The PDK used here is IHP SG13G2 with a modified .lib file: the timing, capacitance and power values were changed, while the .lef, .gds and wire RC files are unchanged. All results below are for the modified .lib, and differ from what the original PDK gives.

==> config.mk <==
export PLATFORM = ihp-sg13g2
export DESIGN_NAME = dcache_refill_ctrl
export DESIGN_NICKNAME = d
export VERILOG_FILES = /design/src/rtl/dcache_refill_ctrl.sv
export SDC_FILE = /design/constraint.sdc
export NUM_CORES = 1
export LEC_CHECK = 0
export BUFFER_PORTS_ARGS = -buffer_cell sg13g2_buf_2
export CELL_PAD_IN_SITES_DETAIL_PLACEMENT = 1
export CELL_PAD_IN_SITES_GLOBAL_PLACEMENT = 1
export CORE_MARGIN = 22
export CORE_UTILIZATION = 30
export CTS_CLUSTER_SIZE = 5
export DETAILED_ROUTE_END_ITERATION = 16
export GPL_ROUTABILITY_DRIVEN = 0
export LIB_FILES = /design/modified/sg13g2_stdcell_typ_1p20V_25C.lib
export PLACE_DENSITY = 0.93
export SLEW_MARGIN = 20
export SYNTH_ARGS = -nofsm -noshare
export SYNTH_HDL_FRONTEND = slang
export SYNTH_SLANG_ARGS = --single-unit
==> constraint.sdc <==
create_clock -name clk -period 0.8 [get_ports clk]
set_input_delay 0.16 -clock clk [delete_from_list [all_inputs] [get_ports clk]]
set_output_delay 0.16 -clock clk [all_outputs]
set_load 0.1 [all_outputs]
==> src/rtl/dcache_refill_ctrl.sv <==
// dcache_refill_ctrl
// Miss-handling controller for the data cache. On a lookup miss it captures
// the missed address and the victim way chosen by the replacement selector.
// If the victim line is valid and dirty, it writes the line back as a burst.
// It then fetches the missed line as a burst and writes it, with its tag,
// into the captured way.
//
// Ports
//   clk, rst                       clock, synchronous active-high reset
//   miss_req, miss_addr            miss request (held until miss_done) and address
//   victim_way/valid/dirty/tag     replacement-selector view of the victim line
//   rd_word, rd_data               word select and combinational data-array read
//   mem_wr_req/addr/gnt            write-burst address channel
//   mem_wr_valid/data/last/ready   write-burst beat channel
//   mem_wr_done                    write response
//   mem_rd_req/addr/gnt            read-burst address channel
//   mem_rd_valid/data/last         read-burst beat channel (always accepted)
//   line_we/way/index/word/wdata   data-array word write
//   tag_we, tag_wdata              tag write (line becomes valid and clean)
//   busy, miss_done                controller active / one-cycle completion
module dcache_refill_ctrl #(
  parameter int LINE_NUM = 4,
  parameter int WORDS    = 8,
  parameter int INDEX_W  = 7,
  localparam int WAY_W   = $clog2(LINE_NUM),
  localparam int WORD_W  = $clog2(WORDS),
  localparam int OFF_W   = $clog2(WORDS) + 2,
  localparam int TAG_W   = 32 - INDEX_W - OFF_W
) (
  input  logic               clk,
  input  logic               rst,
  input  logic               miss_req,
  input  logic [31:0]        miss_addr,
  input  logic [WAY_W-1:0]   victim_way,
  input  logic               victim_valid,
  input  logic               victim_dirty,
  input  logic [TAG_W-1:0]   victim_tag,
  output logic [WORD_W-1:0]  rd_word,
  input  logic [31:0]        rd_data,
  output logic               mem_wr_req,
  output logic [31:0]        mem_wr_addr,
  input  logic               mem_wr_gnt,
  output logic               mem_wr_valid,
  output logic [31:0]        mem_wr_data,
  output logic               mem_wr_last,
  input  logic               mem_wr_ready,
  input  logic               mem_wr_done,
  output logic               mem_rd_req,
  output logic [31:0]        mem_rd_addr,
  input  logic               mem_rd_gnt,
  input  logic               mem_rd_valid,
  input  logic [31:0]        mem_rd_data,
  input  logic               mem_rd_last,
  output logic               line_we,
  output logic [WAY_W-1:0]   line_way,
  output logic [INDEX_W-1:0] line_index,
  output logic [WORD_W-1:0]  line_word,
  output logic [31:0]        line_wdata,
  output logic               tag_we,
  output logic [TAG_W-1:0]   tag_wdata,
  output logic               busy,
  output logic               miss_done
);

  typedef enum logic [2:0] {
    IDLE    = 3'd0,
    WB_REQ  = 3'd1,
    WB_DATA = 3'd2,
    WB_RESP = 3'd3,
    RD_REQ  = 3'd4,
    RD_DATA = 3'd5,
    DONE    = 3'd6
  } state_t;

  localparam logic [WORD_W-1:0] LAST_WORD = WORD_W'(WORDS - 1);

  state_t                   state_r, state_nxt;
  logic [WORD_W-1:0]        cnt_r, cnt_nxt, cnt_inc;
  // Line address of the miss: {tag, index}; the byte offset is never needed.
  logic [INDEX_W+TAG_W-1:0] line_addr_r;
  logic [WAY_W-1:0]         way_r;
  logic [TAG_W-1:0]         vtag_r;
  logic                     capture;

  assign cnt_inc = (cnt_r == LAST_WORD) ? '0 : cnt_r + WORD_W'(1);

  // State, beat counter and the miss context captured when leaving IDLE.
  always_ff @(posedge clk) begin
    if (rst) begin
      state_r     <= IDLE;
      cnt_r       <= '0;
      line_addr_r <= '0;
      way_r       <= '0;
      vtag_r      <= '0;
    end else begin
      state_r <= state_nxt;
      cnt_r   <= cnt_nxt;
      if (capture) begin
        line_addr_r <= miss_addr[31:OFF_W];
        way_r       <= victim_way;
        vtag_r      <= victim_tag;
      end
    end
  end

  // Next-state logic and bus/array outputs decoded from the current state.
  always_comb begin
    state_nxt    = state_r;
    cnt_nxt      = cnt_r;
    capture      = 1'b0;
    rd_word      = '0;
    mem_wr_req   = 1'b0;
    mem_wr_addr  = 32'd0;
    mem_wr_valid = 1'b0;
    mem_wr_data  = 32'd0;
    mem_wr_last  = 1'b0;
    mem_rd_req   = 1'b0;
    mem_rd_addr  = 32'd0;
    line_we      = 1'b0;
    line_word    = '0;
    line_wdata   = 32'd0;
    tag_we       = 1'b0;
    tag_wdata    = '0;
    miss_done    = 1'b0;
    // Array write coordinates come only from the captured context.
    line_way     = way_r;
    line_index   = line_addr_r[INDEX_W-1:0];
    busy         = (state_r != IDLE);

    case (state_r)
      IDLE: begin
        if (miss_req) begin
          capture = 1'b1;
          cnt_nxt = '0;
          // An invalid victim needs no write-back whatever its dirty bit says.
          if (victim_valid && victim_dirty) begin
            state_nxt = WB_REQ;
          end else begin
            state_nxt = RD_REQ;
          end
        end else begin
          state_nxt = IDLE;
        end
      end
      WB_REQ: begin
        mem_wr_req  = 1'b1;
        mem_wr_addr = {vtag_r, line_addr_r[INDEX_W-1:0], {OFF_W{1'b0}}};
        if (mem_wr_gnt) begin
          state_nxt = WB_DATA;
        end else begin
          state_nxt = WB_REQ;
        end
      end
      WB_DATA: begin
        rd_word      = cnt_r;
        mem_wr_valid = 1'b1;
        mem_wr_data  = rd_data;
        mem_wr_last  = (cnt_r == LAST_WORD);
        if (mem_wr_ready) begin
          cnt_nxt = cnt_inc;
          if (cnt_r == LAST_WORD) begin
            state_nxt = WB_RESP;
          end else begin
            state_nxt = WB_DATA;
          end
        end else begin
          state_nxt = WB_DATA;
        end
      end
      WB_RESP: begin
        if (mem_wr_done) begin
          state_nxt = RD_REQ;
        end else begin
          state_nxt = WB_RESP;
        end
      end
      RD_REQ: begin
        mem_rd_req  = 1'b1;
        mem_rd_addr = {line_addr_r, {OFF_W{1'b0}}};
        if (mem_rd_gnt) begin
          state_nxt = RD_DATA;
        end else begin
          state_nxt = RD_REQ;
        end
      end
      RD_DATA: begin
        if (mem_rd_valid) begin
          line_we    = 1'b1;
          line_word  = cnt_r;
          line_wdata = mem_rd_data;
          cnt_nxt    = cnt_inc;
          // The bus decides where the burst ends, even on a short burst.
          if (mem_rd_last) begin
            tag_we    = 1'b1;
            tag_wdata = line_addr_r[INDEX_W +: TAG_W];
            state_nxt = DONE;
          end else begin
            state_nxt = RD_DATA;
          end
        end else begin
          state_nxt = RD_DATA;
        end
      end
      DONE: begin
        miss_done = 1'b1;
        state_nxt = IDLE;
      end
      default: begin
        state_nxt = IDLE;
        cnt_nxt   = '0;
      end
    endcase
  end

endmodule

==> ihp-sg13g2_excerpts/config.mk <==
# Excerpt of ihp-sg13g2/config.mk
# A value set with ?= is a default, which the design's own settings replace.
export DONT_USE_CELLS += \
sg13g2_lgcp_1 \
sg13g2_sighold \
sg13g2_slgcp_1 \
sg13g2_dfrbp_2
export CORE_MARGIN ?= 17.5
export PLACE_DENSITY ?= 0.65
export MIN_ROUTING_LAYER    ?= Metal2
export MAX_ROUTING_LAYER    ?= Metal5
==> ihp-sg13g2_excerpts/tech.lef <==
# Excerpt of ihp-sg13g2/lef/sg13g2_tech.lef
LAYER Metal1
  TYPE ROUTING ;
  DIRECTION HORIZONTAL ;
  PITCH 0.42 ;
  WIDTH 0.16 ;
END Metal1
LAYER Metal2
  TYPE ROUTING ;
  DIRECTION VERTICAL ;
  PITCH 0.48 ;
  WIDTH 0.20 ;
END Metal2
LAYER Metal3
  TYPE ROUTING ;
  DIRECTION HORIZONTAL ;
  PITCH 0.42 ;
  WIDTH 0.20 ;
END Metal3
LAYER Metal4
  TYPE ROUTING ;
  DIRECTION VERTICAL ;
  PITCH 0.48 ;
  WIDTH 0.20 ;
END Metal4
LAYER Metal5
  TYPE ROUTING ;
  DIRECTION HORIZONTAL ;
  PITCH 0.42 ;
  WIDTH 0.20 ;
END Metal5
# Excerpt of ihp-sg13g2/lef/sg13g2_stdcell.lef
SITE CoreSite
  CLASS CORE ;
  SIZE 0.48 BY 3.78 ;
END CoreSite
==> ihp-sg13g2_excerpts/setRC.tcl <==
# Excerpt of ihp-sg13g2/setRC.tcl
# kohm/um and pF/um, for estimates until the routed wires are extracted.
set_layer_rc -layer Metal2 -resistance 2.53519E-03 -capacitance 1.69121E-04
set_layer_rc -layer Metal3 -resistance 1.54329E-03 -capacitance 1.82832E-04
set_layer_rc -layer Metal4 -resistance 6.31424E-04 -capacitance 1.66454E-04
set_layer_rc -layer Metal5 -resistance 6.84051E-04 -capacitance 8.57431E-05
set_wire_rc -signal -resistance 2.07259E-03 -capacitance 1.73072E-04
set_wire_rc -clock -resistance 2.48603E-03 -capacitance 1.44812E-04
==> ihp-sg13g2_excerpts/modified/cells.lib <==
/* modified .lib: these are not the original PDK's values */
/* An excerpt, not the whole library; the values are the modified ones that the flow read. Cells:
   for some kinds of gate, the type with the most total area after synthesis. It also covers part of
   the worst setup path after synthesis. Some of that path's arcs have their delay table, with only
   the index points near the path's slews and loads. The other tables are samples, cut to their
   first index points. Everything else is left out. */
/* /design/modified/sg13g2_stdcell_typ_1p20V_25C.lib (modified) */
library (sg13g2_stdcell_typ_1p20V_25C) {
  delay_model : table_lookup;
  capacitive_load_unit (1,pf);
  leakage_power_unit : "1pW";
  time_unit : "1ns";
  voltage_unit : "1V";
  nom_voltage : 1.2;
  power_lut_template (POWER_7x7ds1) {
    variable_1 : input_transition_time;
    variable_2 : total_output_net_capacitance;
  }
  lu_table_template (TIMING_DELAY_7x7ds1) {
    variable_1 : input_net_transition;
    variable_2 : total_output_net_capacitance;
  }
  power_lut_template (passive_POWER_7x1ds1) {
    variable_1 : input_transition_time;
  }
  cell (sg13g2_a21oi_1) {
    area : 9.072;
    cell_leakage_power : 68.6862;
    pin (Y) {
      direction : "output";
      function : "!((A1*A2)+B1)";
      max_capacitance : 0.3;
      timing () {
        related_pin : "A1";
        timing_sense : negative_unate;
        timing_type : combinational;
        cell_rise (TIMING_DELAY_7x7ds1) {
          index_1 ("0.0186, 0.0966");
          index_2 ("0.001, 0.0234, 0.039");
          values ( \
            "0.0337753, 0.128666, 0.19349", \
            "0.0523064, 0.152037, 0.217166" \
          );
        }
      }
    }
    pin (A1) {
      direction : "input";
      capacitance : 0.00301392;
    }
    pin (A2) {
      direction : "input";
      capacitance : 0.00304949;
    }
    pin (B1) {
      direction : "input";
      capacitance : 0.00287829;
    }
  }
  cell (sg13g2_and2_1) {
    area : 9.072;
    cell_leakage_power : 81.1899;
    pin (X) {
      direction : "output";
      function : "(A*B)";
      max_capacitance : 0.3;
      timing () {
        related_pin : "B";
        timing_sense : positive_unate;
        timing_type : combinational;
        cell_rise (TIMING_DELAY_7x7ds1) {
          index_1 ("0.174, 0.3294");
          index_2 ("0.039, 0.0648, 0.108");
          values ( \
            "0.173297, 0.225693, 0.313015", \
            "0.197277, 0.249643, 0.337167" \
          );
        }
      }
      internal_power () {
        related_pin : "B";
        rise_power (POWER_7x7ds1) {
          index_1 ("0.0186, 0.0966, 0.174");
          index_2 ("0.001, 0.0234");
          values ( \
            "0.0153363, 0.0161262", \
            "0.0148525, 0.0155596", \
            "0.0147643, 0.0153537" \
          );
        }
      }
    }
    pin (A) {
      direction : "input";
      capacitance : 0.00279682;
    }
    pin (B) {
      direction : "input";
      capacitance : 0.00278973;
    }
  }
  cell (sg13g2_buf_2) {
    area : 9.072;
    pin (X) {
      direction : "output";
      function : "A";
      max_capacitance : 0.6;
      timing () {
        related_pin : "A";
        timing_sense : positive_unate;
        timing_type : combinational;
        cell_rise (TIMING_DELAY_7x7ds1) {
          index_1 ("0.0186, 0.0966");
          index_2 ("0.078, 0.1296, 0.216");
          values ( \
            "0.149571, 0.212888, 0.318837", \
            "0.183427, 0.2467, 0.352445" \
          );
        }
      }
    }
    pin (A) {
      direction : "input";
      capacitance : 0.00395508;
    }
  }
  cell (sg13g2_buf_8) {
    area : 23.5872;
    cell_leakage_power : 408.687;
    pin (X) {
      direction : "output";
      function : "A";
      max_capacitance : 2.4;
    }
    pin (A) {
      direction : "input";
      capacitance : 0.0129343;
    }
  }
  cell (sg13g2_dfrbpq_1) {
    area : 48.9888;
    cell_leakage_power : 260.363;
    pin (Q) {
      direction : "output";
      function : "IQ";
      max_capacitance : 0.3;
      timing () {
        related_pin : "CLK";
        timing_sense : non_unate;
        timing_type : rising_edge;
        cell_rise (TIMING_DELAY_7x7ds1) {
          index_1 ("0.0186, 0.0966");
          index_2 ("0.0234, 0.039");
          values ( \
            "0.115209, 0.137733", \
            "0.135045, 0.15763" \
          );
        }
      }
    }
    pin (CLK) {
      direction : "input";
      capacitance : 0.00351749;
      internal_power () {
        rise_power (passive_POWER_7x1ds1) {
          index_1 ("0.0186, 0.0966, 0.174");
          values ( \
            "0.0204366, 0.0197219, 0.0197708" \
          );
        }
      }
    }
    pin (D) {
      direction : "input";
      capacitance : 0.00180292;
    }
    pin (RESET_B) {
      direction : "input";
      capacitance : 0.00646006;
    }
    ff (IQ,IQN) {
      clear : "RESET_B'";
      clocked_on : "CLK";
      next_state : "D";
    }
  }
  cell (sg13g2_inv_1) {
    area : 5.4432;
    cell_leakage_power : 37.8019;
    pin (Y) {
      direction : "output";
      function : "!(A)";
      max_capacitance : 0.3;
      timing () {
        related_pin : "A";
        timing_sense : negative_unate;
        timing_type : combinational;
        cell_rise (TIMING_DELAY_7x7ds1) {
          index_1 ("0.0186, 0.0966, 0.174");
          index_2 ("0.001, 0.0234");
          values ( \
            "0.0143953, 0.0594278", \
            "0.0278834, 0.0891653", \
            "0.0346215, 0.112721" \
          );
        }
      }
    }
    pin (A) {
      direction : "input";
      capacitance : 0.00410045;
    }
  }
  cell (sg13g2_mux2_1) {
    area : 18.144;
    cell_leakage_power : 224.168;
    pin (X) {
      direction : "output";
      function : "(!S*A0)+(S*A1)";
      max_capacitance : 0.3;
      timing () {
        related_pin : "A0";
        timing_sense : positive_unate;
        timing_type : combinational;
        cell_rise (TIMING_DELAY_7x7ds1) {
          index_1 ("0.0186, 0.0966");
          index_2 ("0.001, 0.0234, 0.039");
          values ( \
            "0.0598771, 0.1134, 0.147043", \
            "0.0867929, 0.140568, 0.174284" \
          );
        }
      }
    }
    pin (A0) {
      direction : "input";
      capacitance : 0.00394838;
    }
    pin (A1) {
      direction : "input";
      capacitance : 0.00409615;
    }
    pin (S) {
      direction : "input";
      capacitance : 0.00717144;
    }
  }
  cell (sg13g2_nand2_1) {
    area : 7.2576;
    cell_leakage_power : 49.5598;
    pin (Y) {
      direction : "output";
      function : "!(A*B)";
      max_capacitance : 0.3;
      timing () {
        related_pin : "A";
        timing_sense : negative_unate;
        timing_type : combinational;
        cell_rise (TIMING_DELAY_7x7ds1) {
          index_1 ("0.0186, 0.0966, 0.174");
          index_2 ("0.001, 0.0234, 0.039");
          values ( \
            "0.0206734, 0.0790429, 0.118387", \
            "0.0397721, 0.117857, 0.158605", \
            "0.0493032, 0.14861, 0.194225" \
          );
        }
      }
      internal_power () {
        related_pin : "B";
        rise_power (POWER_7x7ds1) {
          index_1 ("0.0186, 0.0966, 0.174");
          index_2 ("0.001, 0.0234, 0.039");
          values ( \
            "0.00356776, 0.00383761, 0.00379247", \
            "0.00328874, 0.00358863, 0.00359813", \
            "0.00350152, 0.00347584, 0.00354371" \
          );
        }
      }
    }
    pin (A) {
      direction : "input";
      capacitance : 0.00389601;
    }
    pin (B) {
      direction : "input";
      capacitance : 0.00402046;
    }
  }
  cell (sg13g2_nor2b_1) {
    area : 9.072;
    cell_leakage_power : 102.904;
    pin (Y) {
      direction : "output";
      function : "!(A+!B_N)";
      max_capacitance : 0.3;
    }
    pin (A) {
      direction : "input";
      capacitance : 0.00429752;
    }
    pin (B_N) {
      direction : "input";
      capacitance : 0.00333092;
    }
  }
  cell (sg13g2_nor2b_2) {
    area : 12.7008;
    pin (Y) {
      direction : "output";
      function : "!(A+!B_N)";
      max_capacitance : 0.6;
      timing () {
        related_pin : "B_N";
        timing_sense : positive_unate;
        timing_type : combinational;
        cell_rise (TIMING_DELAY_7x7ds1) {
          index_1 ("0.0186, 0.0966, 0.174");
          index_2 ("0.001, 0.0468");
          values ( \
            "0.04792, 0.130529", \
            "0.0711162, 0.153797", \
            "0.0865163, 0.169681" \
          );
        }
      }
    }
    pin (A) {
      direction : "input";
      capacitance : 0.00833733;
    }
    pin (B_N) {
      direction : "input";
      capacitance : 0.00394029;
    }
  }
  cell (sg13g2_o21ai_1) {
    area : 9.072;
    cell_leakage_power : 59.5208;
    pin (Y) {
      direction : "output";
      function : "!((A1+A2)*B1)";
      max_capacitance : 0.3;
      timing () {
        related_pin : "A1";
        timing_sense : negative_unate;
        timing_type : combinational;
        cell_rise (TIMING_DELAY_7x7ds1) {
          index_1 ("0.0186, 0.0966");
          index_2 ("0.001, 0.0234");
          values ( \
            "0.0588205, 0.196792", \
            "0.0839065, 0.225308" \
          );
        }
      }
    }
    pin (A1) {
      direction : "input";
      capacitance : 0.00485503;
    }
    pin (A2) {
      direction : "input";
      capacitance : 0.00481046;
    }
    pin (B1) {
      direction : "input";
      capacitance : 0.00462187;
    }
  }
  cell (sg13g2_or4_1) {
    area : 14.5152;
    cell_leakage_power : 75.7065;
    pin (X) {
      direction : "output";
      function : "(A+B+C+D)";
      max_capacitance : 0.3;
      timing () {
        related_pin : "A";
        timing_sense : positive_unate;
        timing_type : combinational;
        cell_rise (TIMING_DELAY_7x7ds1) {
          index_1 ("0.0186, 0.0966, 0.174");
          index_2 ("0.001, 0.0234, 0.039");
          values ( \
            "0.037828, 0.076827, 0.101571", \
            "0.0619528, 0.100866, 0.125618", \
            "0.0786234, 0.118228, 0.14289" \
          );
        }
      }
    }
    pin (A) {
      direction : "input";
      capacitance : 0.00315718;
    }
    pin (B) {
      direction : "input";
      capacitance : 0.00304652;
    }
    pin (C) {
      direction : "input";
      capacitance : 0.00300656;
    }
    pin (D) {
      direction : "input";
      capacitance : 0.00290639;
    }
  }
  cell (sg13g2_tiehi) {
    area : 7.2576;
    cell_leakage_power : 28.4524;
    pin (L_HI) {
      direction : "output";
      function : "1";
    }
  }
}
The following results are with the modified .lib, not the original.
Use of the excerpt's cells after synthesis
Cells by type
  dfrbpq_1: count 55, total area 2694.4 um2
  and2_1: count 153, total area 1388.0 um2
  nand2_1: count 104, total area 754.8 um2
  a21oi_1: count 55, total area 499.0 um2
  buf_8: count 11, total area 259.5 um2
  buf_2: count 9, total area 81.6 um2
  or4_1: count 3, total area 43.5 um2
  mux2_1: count 2, total area 36.3 um2
  nor2b_1: count 3, total area 27.2 um2
  nor2b_2: count 2, total area 25.4 um2
  inv_1: count 3, total area 16.3 um2
  o21ai_1: count 1, total area 9.1 um2
  tiehi: count 1, total area 7.3 um2
  other types (16): count 54, total area 524.2 um2
  all cells: count 456, total area 6366.5 um2

Worst setup path after synthesis, arc by arc
Ideal clock, no wire load.
Launch
  path kind: flip-flop to output port
  launch clock arrival: 0.0000 ns
Arc by arc
  dfrbpq_1: arc CLK->Q, edge in and out rise->rise, slew at the input 0.0000 ns, load capacitance 0.0340 pF, cell delay 0.1258 ns, output arrival 0.1258 ns
  nor2b_2: arc B_N->Y, edge in and out rise->rise, slew at the input 0.0758 ns, load capacitance 0.0219 pF, cell delay 0.1026 ns, output arrival 0.2284 ns
  nor2b_2: arc B_N->Y, edge in and out rise->rise, slew at the input 0.0678 ns, load capacitance 0.0308 pF, cell delay 0.1164 ns, output arrival 0.3448 ns
  buf_2: arc A->X, edge in and out rise->rise, slew at the input 0.0874 ns, load capacitance 0.1256 pF, cell delay 0.2379 ns, output arrival 0.5827 ns
  and2_1: arc B->X, edge in and out rise->rise, slew at the input 0.2318 ns, load capacitance 0.1000 pF, cell delay 0.3058 ns, output arrival 0.8885 ns
End of the path
  arrival: 0.8885 ns
  required time: 0.6400 ns
  path slack: -0.2485 ns

The following results are with the modified .lib, not the original.
==> run_results.csv <==
group,metric,value,unit
sta,fin_crit_sh,1.41,
worst_setup_path,arrival,0.97,ns
sta,fin_skew,0.00711,ns
routing,drt_first_pass_iters,6,
worst_setup_path,crit_fanout,8,
clock_tree,clk_latency,0.18,ns
clock_tree,cts-root-buf,"buf_8",
synth,seq_area_frac_synth,0.423,
worst_setup_path,endpoint_kind,"output port",
die,core_area,0.0209,mm^2
hold_path,worstHoldEndpoint,"line_way[0]",
global_routing,busiest_layer,"Metal2",
worst_setup_path,crit_type,"flop to output port",
outcome,violations,"negative setup slack",
die,num_rows,38,
finish,multi_input_area,0.00359,mm^2
global_routing,grtUsagemetal2,0.460,
global_routing,grt_pass1_vias,5353,
die,die_w,190,um
power_and_ir_drop,powerDensity,847,mW/mm^2
worst_setup_path,timing.rr.end,"line_addr_r[8]",
power_and_ir_drop,switching_share,0.216,
finish,num_antenna_cells,0,
synth,netlist_top_cells_area,"dfrbpq_1 (42%), and2_1 (22%), nand2_1 (12%)",
run,maxCapViolCount,0,
clock_tree,ctsHoldBuffers,0,
clock_tree,h-tree-depth,3,
power_and_ir_drop,total_leakage_power,0.263,uW
worst_setup_path,rr_worst_depth,10,
synth,synth_area_leader_cell,"dfrbpq_1",
die,tap_cells,0,
die,io_pins,300,
worst_setup_path,cp-start-kind,"flop",
global_routing,grt_max_degree,9,
synth,syn-cell-area,0.00637,mm^2
finish,nets,998,
hold_path,hold_depth,3,
power_and_ir_drop,p_int,11300,uW
die,die_h,190,um
sta,drv_slew,0,
synth,yosys.area.top_type_share,0.423,
routing,num_vias,5694,
clock_tree,clock-sinks,55,
routing,drtAntennaViolNets,0,
routing,avgRoutedWirePerCell,53.1,um
power_and_ir_drop,ir_worst_vdd,0.0191,V
clock_tree,cts_tree,"built",
clock_tree,numCtsBuffers,9,
synth,synth_cell_type_count,29,
global_routing,groute.usage.overall,0.155,
power_and_ir_drop,power_frac_comb,0.298,
outcome,status,"finished with violations",
sta,hold_violations,0,
global_routing,grt.overflow.total,0,
die,start_util,0.305,
global_routing,grt_use_metal4,0.00911,
placed_design,dp_hpwl,29.7,mm
die,die_area,0.0360,mm^2
global_routing,grt_pass1_wl,57.5,mm
sta,drv_fanout,0,
synth,avgSynthCellArea,14.0,um^2
finish,regArea,0.00270,mm^2
sta,worst_slack,-0.329,ns
sta,fin_setup_tns,-50.06,ns
synth,yosysWarnings,1,
sta,rsz0062_at_grt,"yes",
finish,final_util,0.814,
finish,drive_above_1_share,0.681,
sta,finalSetupViolCount,207,
routing,viasPerCell,6.51,
sta,worst_slew_pin_slew,0.217,ns
routing,route.detailed.drc,0,
clock_tree,cts_buffer_depth,2,
worst_setup_path,worstPathRequired,0.64,ns
power_and_ir_drop,p_sw,3110,uW
finish,nFillCells,1027,
power_and_ir_drop,pwr-share-clk,0.177,
synth,synth_ff_type,"dfrbpq_1",
power_and_ir_drop,p_seq_frac,0.525,
finish,syn2layout_area_growth,167,%
hold_path,hold_start,"victim_way[0]",
placed_design,port_buffers,284,
sta,fmax,885,MHz
sta,relSlewSlack,0.913,
worst_setup_path,regToRegStartpoint,"state_r[1]",
synth,ys_ff_latch,55,
global_routing,grt_use_metal3,0.185,
synth,syn_inst,456,
hold_path,min_path_type,"input port to flop",
routing,routed_wl,46.4,mm
routing,drtIter0Drc,673,
finish,final_common_cell,"buf_16",
worst_setup_path,rrSetupSlack,-0.21,ns
sta,post-route-min-period,1.13,ns
finish,layout_common_cells,"buf_16 (162), buf_2 (155), and2_2 (148)",
global_routing,antenna_found_initial,0,
clock_tree,clk_pin_slew,0.04,ns
[through the flow]
step                power, uW  setup slack (ns)  cells  hold slack [ns]  area, um^2
CTS                     13600            -0.301    866            0.102       16200
global placement        10600            -0.139    827            0.168       15100
detailed placement      10700            -0.307    828            0.174       15200
global route            14600            -0.379    874            0.111       17000
floorplan                9170           -0.0312    519            0.163        7170
finish                  14400            -0.329    874            0.121       17000
[how the worst max path moves through the flow]
| stage | start | end | slack [ns] |
|---|---|---|---|
| after floorplan | state_r[2] | tag_wdata[10] | -0.03 |
| after CTS | state_r[2] | tag_wdata[2] | -0.30 |
| after global routing | state_r[2] | mem_wr_data[17] | -0.38 |
| final | state_r[2] | tag_wdata[19] | -0.33 |
| after detailed placement | mem_rd_valid | line_wdata[11] | -0.31 |
| after global placement | mem_rd_valid | line_wdata[21] | -0.14 |
[cell type report]
type                            instances  area share
Timing Repair Buffer                  389       0.585
Multi-Input combinational cell        346       0.211
Sequential cell                        55       0.159
Tie cell                               65      0.0277
Clock buffer                           16      0.0156
Inverter                                3     0.00128
[power by group through the flow]
stage,Combinational (uW),Clock (uW),Sequential (uW)
after floorplan,1610,0,7560
after global placement,3010,0,7560
after detailed placement,3130,0,7580
after CTS,3580,2470,7520
after global routing,4390,2620,7560
final,4300,2550,7560
[registers in the layout (all words and copies together) (netlist names)]
name and cells:
vtag_r 20, cnt_r 3, line_addr_r 27, line_way 2, state_r 3
[metal layers]
metal | share of wire | wire [um]
Metal2 | 0.59 | 27400
Metal3 | 0.33 | 15400
Metal4 | 0.078 | 3610
Metal5 | 0.00017 | 8
[worst max-delay path, cell delays in order, from the launching register on]
cell and delay [ns]:
dfrbpq_2 0.11, nor2b_2 0.13, and4_2 0.24, buf_8 0.11, and2_2 0.12, buf_16 0.09
[cell families (layout without fill, tap and decap cells)]
kind of cell           count (synthesis)  in the layout  share of synthesized area
AOI/OAI and AO/OA                     62             62                     0.0903
other                                  2             65                    0.00228
and+or+nand+nor                      282            282                      0.380
buffers and inverters                 53            408                     0.0983
muxes                                  2              2                    0.00570
DFF                                   55             55                      0.423
[timing repair]
item                                    in CTS  in global routing
gates resized for setup                    113                110
pin swaps                                   21                 31
endpoints found under the setup margin     204                207
setup buffers                               23                 16
endpoints found under the hold margin        0                  0
[synthesized netlist by cell type, drive strengths merged (2+ instances only)]
master and n:
and2 153, nand2 105, a21oi 55, dfrbpq 55, buf 50, a22oi 5, nor2b 5, nor2 4
inv 3, nand2b 3, or2 3, or4 3, and4 2, mux2 2, nand3 2
(Power assumes the default switching activity.)
